===== config.mk =====
export PLATFORM = ihp-sg13g2
export DESIGN_NAME = fetch_ctrl
export DESIGN_NICKNAME = d
export VERILOG_FILES = /design/src/rtl/cpu_pkg.sv /design/src/rtl/pc_reg.sv /design/src/rtl/fetch_ctrl.sv
export SDC_FILE = /design/constraint.sdc
export NUM_CORES = 1
export LEC_CHECK = 0
export ABC_CLOCK_PERIOD_IN_PS = 1900
export BUFFER_PORTS_ARGS = -buffer_cell sg13g2_buf_2
export CORE_AREA = 24 24 87 90
export CTS_BUF_LIST = sg13g2_buf_4 sg13g2_buf_8 sg13g2_buf_16
export DETAILED_ROUTE_END_ITERATION = 8
export DIE_AREA = 0 0 111 114
export GPL_ROUTABILITY_DRIVEN = 0
export SYNTH_ARGS = -nofsm -noshare
export SYNTH_HDL_FRONTEND = slang
export SYNTH_HIERARCHICAL = 1
export SYNTH_SLANG_ARGS = --single-unit

===== constraint.sdc =====
create_clock -name clk -period 1.9 [get_ports clk]
set_clock_uncertainty 0.1 [all_clocks]
set_input_delay 0.095 -clock clk [delete_from_list [all_inputs] [get_ports clk]]
set_output_delay 0.095 -clock clk [all_outputs]
set_load 0.01 [all_outputs]

===== src/rtl/cpu_pkg.sv =====
// ============================================================================
// Module : cpu_pkg
// Brief  : Shared fetch-sequencer state encoding and reset constants.
// Rev    : 1.0  initial release
// ============================================================================
`default_nettype none

package cpu_pkg;

  typedef enum logic [2:0] {
    IDLE  = 3'd0,
    RD_U  = 3'd1,
    LD_U  = 3'd2,
    RD_L  = 3'd3,
    LD_L  = 3'd4,
    VALID = 3'd5
  } fetch_state_t;

  localparam int unsigned PC_RESET = 0;

endpackage

`default_nettype wire


===== src/rtl/pc_reg.sv =====
// ============================================================================
// Module : pc_reg
// Brief  : Program counter with load (priority) and modulo increment.
// Rev    : 1.0  initial release
// ============================================================================
`default_nettype none

module pc_reg
  import cpu_pkg::*;
#(
  parameter int PC_WIDTH = 8
) (
  input  logic                clk,
  input  logic                reset,
  input  logic                load,
  input  logic                inc,
  input  logic [PC_WIDTH-1:0] d,
  output logic [PC_WIDTH-1:0] q
);

  logic [PC_WIDTH-1:0] r_pc;

  // Increment wraps naturally at 2^PC_WIDTH.
  always_ff @(posedge clk or negedge reset) begin
    if (!reset) begin
      r_pc <= PC_WIDTH'(PC_RESET);
    end else if (load) begin
      r_pc <= d;
    end else if (inc) begin
      r_pc <= r_pc + PC_WIDTH'(1);
    end
  end

  assign q = r_pc;

endmodule

`default_nettype wire


===== src/rtl/fetch_ctrl.sv =====
// ============================================================================
// Module : fetch_ctrl
// Brief  : Two-byte instruction fetch sequencer with valid/ack handoff.
// Rev    : 1.0  initial release
// ============================================================================
`default_nettype none

module fetch_ctrl
  import cpu_pkg::*;
#(
  parameter int PC_WIDTH = 8
) (
  input  logic                clk,
  input  logic                reset,
  input  logic                fetch_req,
  input  logic                pc_load,
  input  logic [PC_WIDTH-1:0] pc_in,
  input  logic                mem_ready,
  input  logic                ir_ack,
  output logic [PC_WIDTH-1:0] mem_addr,
  output logic                mem_rd,
  output logic                LOAD_IRU,
  output logic                LOAD_IRL,
  output logic                ir_valid,
  output logic [PC_WIDTH-1:0] pc,
  output logic                busy
);

  fetch_state_t r_state;
  fetch_state_t w_next;
  logic         w_pc_load;
  logic         w_pc_inc;

  always_ff @(posedge clk or negedge reset) begin
    if (!reset) begin
      r_state <= IDLE;
    end else begin
      r_state <= w_next;
    end
  end

  // A jump in IDLE defers the fetch one cycle so it starts from the new PC.
  always_comb begin
    w_next = r_state;
    unique case (r_state)
      IDLE:    if (!pc_load && fetch_req) w_next = RD_U;
      RD_U:    if (mem_ready) w_next = LD_U;
      LD_U:    w_next = RD_L;
      RD_L:    if (mem_ready) w_next = LD_L;
      LD_L:    w_next = VALID;
      VALID:   if (ir_ack) w_next = IDLE;
      default: w_next = IDLE;
    endcase
  end

  always_comb begin
    mem_rd    = (r_state == RD_U) || (r_state == RD_L);
    LOAD_IRU  = (r_state == LD_U);
    LOAD_IRL  = (r_state == LD_L);
    ir_valid  = (r_state == VALID);
    busy      = (r_state != IDLE) && (r_state != VALID);
    w_pc_load = pc_load && ((r_state == IDLE) || (r_state == VALID));
    w_pc_inc  = (r_state == LD_U) || (r_state == LD_L);
  end

  pc_reg #(
    .PC_WIDTH (PC_WIDTH)
  ) u_pc_reg (
    .clk   (clk),
    .reset (reset),
    .load  (w_pc_load),
    .inc   (w_pc_inc),
    .d     (pc_in),
    .q     (pc)
  );

  assign mem_addr = pc;

endmodule

`default_nettype wire


==> results of run 1 <==
==> tightest hold or removal path: cells and delay by family <==
kind / cells / cell delay (ps)
AND/OR/NAND/NOR: 2 / 100
buffers and inverters: 1 / 60
==> power by group through the flow <==
| stage | sequential [mW] | clock, mW | combinational, mW |
|---|---|---|---|
| 6_report | 0.567 | 0.108 | 0.502 |
| 5_1_grt | 0.588 | 0.122 | 0.566 |
| 4_1_cts | 0.569 | 0.114 | 0.515 |
| 3_5_place_dp | 0.572 | 0 | 0.506 |
| 3_3_place_gp | 0.569 | 0 | 0.503 |
| 2_1_floorplan | 0.571 | 0 | 0.344 |
==> per-layer routing <==
layer	part of all wire	up-vias	wire length, um	track usage
Metal1	-	364	-	-
Metal2	0.61	272	1716	0.08600
Metal3	0.38	5	1070	0.04490
Metal4	0.0075	0	21	0
Metal5	0	-	0	0
==> Yosys cell counts <==
cell	n	area share
buf_2	3	0.021
nand2b_1	3	0.021
nor2b_1	6	0.043
o21ai_1	9	0.064
inv_1	2	0.0086
a22oi_1	1	0.0085
nor2b_2	1	0.010
a21oi_1	1	0.0071
nand2_1	10	0.057
xor2_1	4	0.046
nor2_2	1	0.0086
nand4_1	2	0.017
a221oi_1	1	0.011
xnor2_1	1	0.011
buf_1	8	0.046
dfrbpq_1	11	0.42
nor2_1	5	0.029
buf_16	1	0.036
mux2_1	1	0.014
nand3_1	6	0.043
or3_1	1	0.010
a21o_1	1	0.010
nor4_1	1	0.0086
or4_1	4	0.046
==> metrics by stage <==
stage,area [um^2],cells,hold slack [ps],util
after floorplan,1272,84,92.01,-
after detailed placement,1493,112,162.3,0.3927
after CTS,1624,121,16.37,0.4270
final,1624,121,22.03,0.4270
after global routing,1624,121,19.37,0.4270
after global placement,1493,112,162.3,0.3927
==> logic make-up after synthesis <==
| logic type | synth area share |
|---|---|
| AND/OR/NAND/NOR | 0.2924 |
| AO/OA/AOI/OAI | 0.1013 |
| flip-flops | 0.4237 |
| buffers and inverters | 0.1113 |
| XOR/XNOR | 0.05706 |
| multiplexers | 0.01427 |
==> sequential cells by signal, indices dropped and copies added (netlist names) <==
register    count
u_pc_reg/q      8
r_state         3
==> path summary, 6_finish.rpt <==
| kind | startpoint | to | slack, ps | cells past startpoint |
|---|---|---|---|---|
| setup / recovery | r_state[2]$_DFFE_PN0P_ | u_pc_reg/q[7]$_DFFE_PN0P_ | 450 | 6 |
| hold / removal | pc_in[4] | u_pc_reg/q[4]$_DFFE_PN0P_ | 20 | 3 |
| setup reg to reg | r_state[2]$_DFFE_PN0P_ | u_pc_reg/q[7]$_DFFE_PN0P_ | 450 | 6 |
| hold reg to reg | r_state[2]$_DFFE_PN0P_ | r_state[1]$_DFFE_PN0P_ | 260 | 1 |
| max in group asynchronous | reset | u_pc_reg/q[3]$_DFFE_PN0P_ | 1410 | 2 |
| min in group asynchronous | reset | u_pc_reg/q[6]$_DFFE_PN0P_ | 50 | 1 |
==> cell type report <==
cell class	instances	share of cell area
flip-flops and latches	11	0.3318
clock inverters	1	0.003352
repair buffers	45	0.2670
inverters	2	0.006704
multi-input cells	59	0.3642
clock buffers	3	0.02682
==> metrics.txt, run 1 <==
final setup margin=453.4 ps; CP Max Fanout=8; Clock Power Share=0.091; clock-pin slew on the worst setup and hold paths=40 ps; critical path data arrival time=1400 ps; number of global-route vias before repair=645; #FFs+latches synth=11; Synth Instances=84; endpoints failing setup=0; Crit. End Element=flop; clock sinks=11; tapcell count=0; clock latency on the worst-skew pair=170 ps; grt ovf=0; Min-Delay Path Class=primary input to flop; Pwr Total=1.176 mW; pre-CTS WS=473.8 ps; CP delay by family, top=simple AND/OR/NAND/NOR gates; Leak=145.9 nW; Nets=136; die area=12650 um^2; crit path kind=flop to flop; Tmin final=1447 ps; initial core utilization=0.3344; CTS resizes=0; Worst EP required=1850 ps; initial antenna violation count=0; cell area after synthesis=1272 um^2; 1st-pass router iterations=4; Fin. Hold Viols=0; Switching Fraction=0.3324; average cell area after synthesis=15.14 um^2; DR iter-0 viols=40; Ports=35; internal power=785.2 uW; MaxCap Viol Count=0; outcome=finished clean; Synth-to-Final Area Change=27.67%; Peak supply drop=0.004603 V; TritonCTS clock tree=done; commonest non-fill, non-tap cell in the layout=buf_2; CTS buffer count=3; hold buffer count at cts=5; Max clock buf depth=2; f_max=691.3 MHz; Max transition margin=0.9205; number of antenna-violating nets in the routed design=0; Multi-input gate area=591.5 um^2; first-pass GRT wire length=4.233 mm; via count=641; PortBufs=34; post-CTS setup buffers=0; Power Dens Cells=724.4 nW/um^2; fin crit share=0.7614; CORE AREA=3803 um^2; Routed WL per cell=23.21 um; Seq pwr share=0.482; Setup crit start kind=flop; total wire length=2.808 mm; Netlist cell types=24; sequential area share after synthesis=0.4237; ratio of cells with drive above 1 in the final layout=0.3223; sw power=391.0 uW; Comb pwr share=0.427; CTS root buf=buf_4; Buf/Inv on CP=1; Slew @ Worst Pin=199.2 ps; total track usage=0.03131; Fill cells=243; largest net degree at the start of global routing=9; post-DP HPWL=2.385 mm; Final Max Slew Viols=0; setup_tns=0 ps; vias per cell=5.298; crit-path cells=nand2b_1 > a21oi_1 > nand3_1 > buf_1 > or4_1 > nand3_1; CP most frequent cell=nand3_1; max-fanout violation count=0; RSZ-0062 raised after global routing=false; register area=538.9 um^2; Crit path largest cell delay=270 ps; n_diodes=0; DRC viols=0; slowest cell on the critical path=dfrbpq_1; syn nets=98; Die X-Extent=111 um; FP Rows=16; # H-tree levels=1; synth warn=4; commonest non-fill, non-tap cells in the layout=buf_2 (34), dfrbpq_1 (11), nand2_1 (10), o21ai_1 (9); Die Y=114 um
No activity file was read; power rests on OpenSTA's default activity.
==> run 2: changes to the inputs <==
Settings changed: ABC_CLOCK_PERIOD_IN_PS 1900 to 1500.
Clock period 1.9 ns to 1.5 ns, I/O delays scaled along.
==> metrics.txt, run 2 (synthesized netlist as in run 1, its figures left out) <==
outcome=finished clean; total track usage=0.03279 (+0.001479); n_diodes=0 (unchanged); number of global-route vias before repair=691 (+7.1%); Ports=35 (unchanged); tapcell count=0 (unchanged); max reg flops=8 (unchanged); Nets=139 (+2.2%); commonest non-fill, non-tap cell in the layout=buf_2; die area=12650 um^2 (unchanged); total wire length=2.910 mm (+3.6%); Max clock buf depth=2 (unchanged); MaxCap Viol Count=0 (unchanged); f_max=740.2 MHz (+7.1%); Crit. End Element=flop; clock-pin slew on the worst setup and hold paths=40 ps (about the same); ratio of cells with drive above 1 in the final layout=0.3306 (+0.008331); Metal3 track demand over resource=0.04660 (+0.001705); number of antenna-violating nets in the routed design=0 (unchanged); DR iter-0 viols=34 (-15%); 1st-pass router iterations=4 (unchanged); TritonCTS clock tree=done; PortBufs=34 (unchanged); hold buffer count at cts=7 (+2); Synth-to-Final Area Change=31.10%; CTS root buf=buf_4; Fill cells=242 (-0.41%); Slew @ Worst Pin=213.5 ps (+14.24 ps); Min-Delay Path Class=primary input to async pin; initial core utilization=0.3344 (unchanged); Final Max Slew Viols=0 (unchanged); Peak supply drop=0.008433 V (+83%); DRC viols=0 (unchanged); via count=666 (+3.9%); commonest non-fill, non-tap cells in the layout=buf_2 (36), dfrbpq_1 (11), nand2_1 (10), o21ai_1 (9), dlygate4sd3_1 (7); Leak=142.2 nW (-2.5%); post-CTS setup buffers=0 (unchanged); fin util=0.4385 (+0.01145); FF-to-FF Start=r_state[2]$_DFFE_PN0P_; post-DP HPWL=2.387 mm (about the same); CTS resizes=0 (unchanged); CP Max Fanout=8 (unchanged); first-pass GRT wire length=4.507 mm (+6.5%); Power Dens Cells=902.9 nW/um^2 (+25%); largest net degree at the start of global routing=9 (unchanged); Setup crit start kind=flop; Die Y=114 um (unchanged); RSZ-0062 raised after global routing=false; grt ovf=0 (unchanged); GR Layer Usage Metal4=0 (unchanged); R2R cell count=6 (unchanged); fin crit share=0.9007 (+0.1393); Worst EP required=1450 ps (-400 ps); CTS buffer count=3 (unchanged); Tmin final=1351 ps (-95.54 ps); Fin. Hold Viols=0 (unchanged); Die X-Extent=111 um (unchanged); GR peak layer=Metal2; FP Rows=16 (unchanged); Metal2 GRT Util=0.09063 (+0.004628); setup slack, reg-to-reg=150 ps (-300 ps); Pwr Total=1.505 mW (+28%); # H-tree levels=1 (unchanged); clock sinks=11 (unchanged); clock latency on the worst-skew pair=170 ps (about the same); endpoints failing setup=0 (unchanged); initial antenna violation count=0 (unchanged); Detail Route Metal3 WL=1.069 mm (about the same); setup_tns=0 ps (unchanged); vias per cell=5.371 (+1.4%); CORE AREA=3803 um^2 (unchanged); Metal2 WL=1.775 mm (+3.4%); crit path kind=flop to flop; routed wl Metal4=64 um (+200%); critical path data arrival time=1300 ps (-100 ps); RR Endpoint=u_pc_reg/q[7]$_DFFE_PN0P_; Max transition margin=0.9149 (-0.005679); Routed WL per cell=23.47 um (+1.1%); max-fanout violation count=0 (unchanged)
==> run 2: changes by cell type in the layout (fill, tap and decap cells not counted) <==
| cell | delta |
|---|---|
| buf_1 | -1 |
| buf_2 | +2 |
| dlygate4sd3_1 | +2 |
==> run 2: how the worst max path moves through the flow <==
stage                                 from                        end  slack, ps
global placement    r_state[2]$_DFFE_PN0P_  u_pc_reg/q[7]$_DFFE_PN0P_        240
detailed placement  r_state[2]$_DFFE_PN0P_  u_pc_reg/q[7]$_DFFE_PN0P_        170
floorplan           r_state[2]$_DFFE_PN0P_  u_pc_reg/q[7]$_DFFE_PN0P_        310
CTS                 r_state[2]$_DFFE_PN0P_  u_pc_reg/q[7]$_DFFE_PN0P_        140
global route        r_state[2]$_DFFE_PN0P_  u_pc_reg/q[7]$_DFFE_PN0P_         50
finish              r_state[2]$_DFFE_PN0P_  u_pc_reg/q[7]$_DFFE_PN0P_        150
==> run 2: critical path: stages, from the launching register on <==
cell,delay (ps)
dfrbpq_1,270
nand2b_1,150
a21oi_1,130
nand3_1,190
buf_2,150
or4_1,210
nand3_1,40
==> run 2: metrics by stage <==
step / setup WS [ps] / instance area, um^2 / hold WS [ps] / std cells
2_1_floorplan: 314.3 / 1272 / 72.01 / 84
6_report: 148.9 / 1667 / 27.01 / 124
3_3_place_gp: 243.7 / 1504 / 142.4 / 113
4_1_cts: 144.9 / 1667 / 20.71 / 124
3_5_place_dp: 166.1 / 1504 / 142.7 / 113
5_1_grt: 45.12 / 1667 / 28.76 / 124
==> run 2: per-layer routing <==
layer   up-vias  part of all wire
Metal4        0             0.022
Metal1      369                 -
Metal5        -                 0
Metal2      279              0.61
Metal3       18              0.37
==> run 2: layout make-up <==
class	count	area (um^2)	share of cell area
inverters	2	10.89	0.006529
repair buffers	48	477.2	0.2862
clock inverters	1	5.443	0.003264
multi-input cells	59	591.5	0.3547
flip-flops and latches	11	538.9	0.3232
clock buffers	3	43.55	0.02612
==> run 2: where the power goes <==
group | internal, mW | switching (mW)
combinational | 0.328 | 0.312
clock | 0.0755 | 0.0623
sequential | 0.600 | 0.127
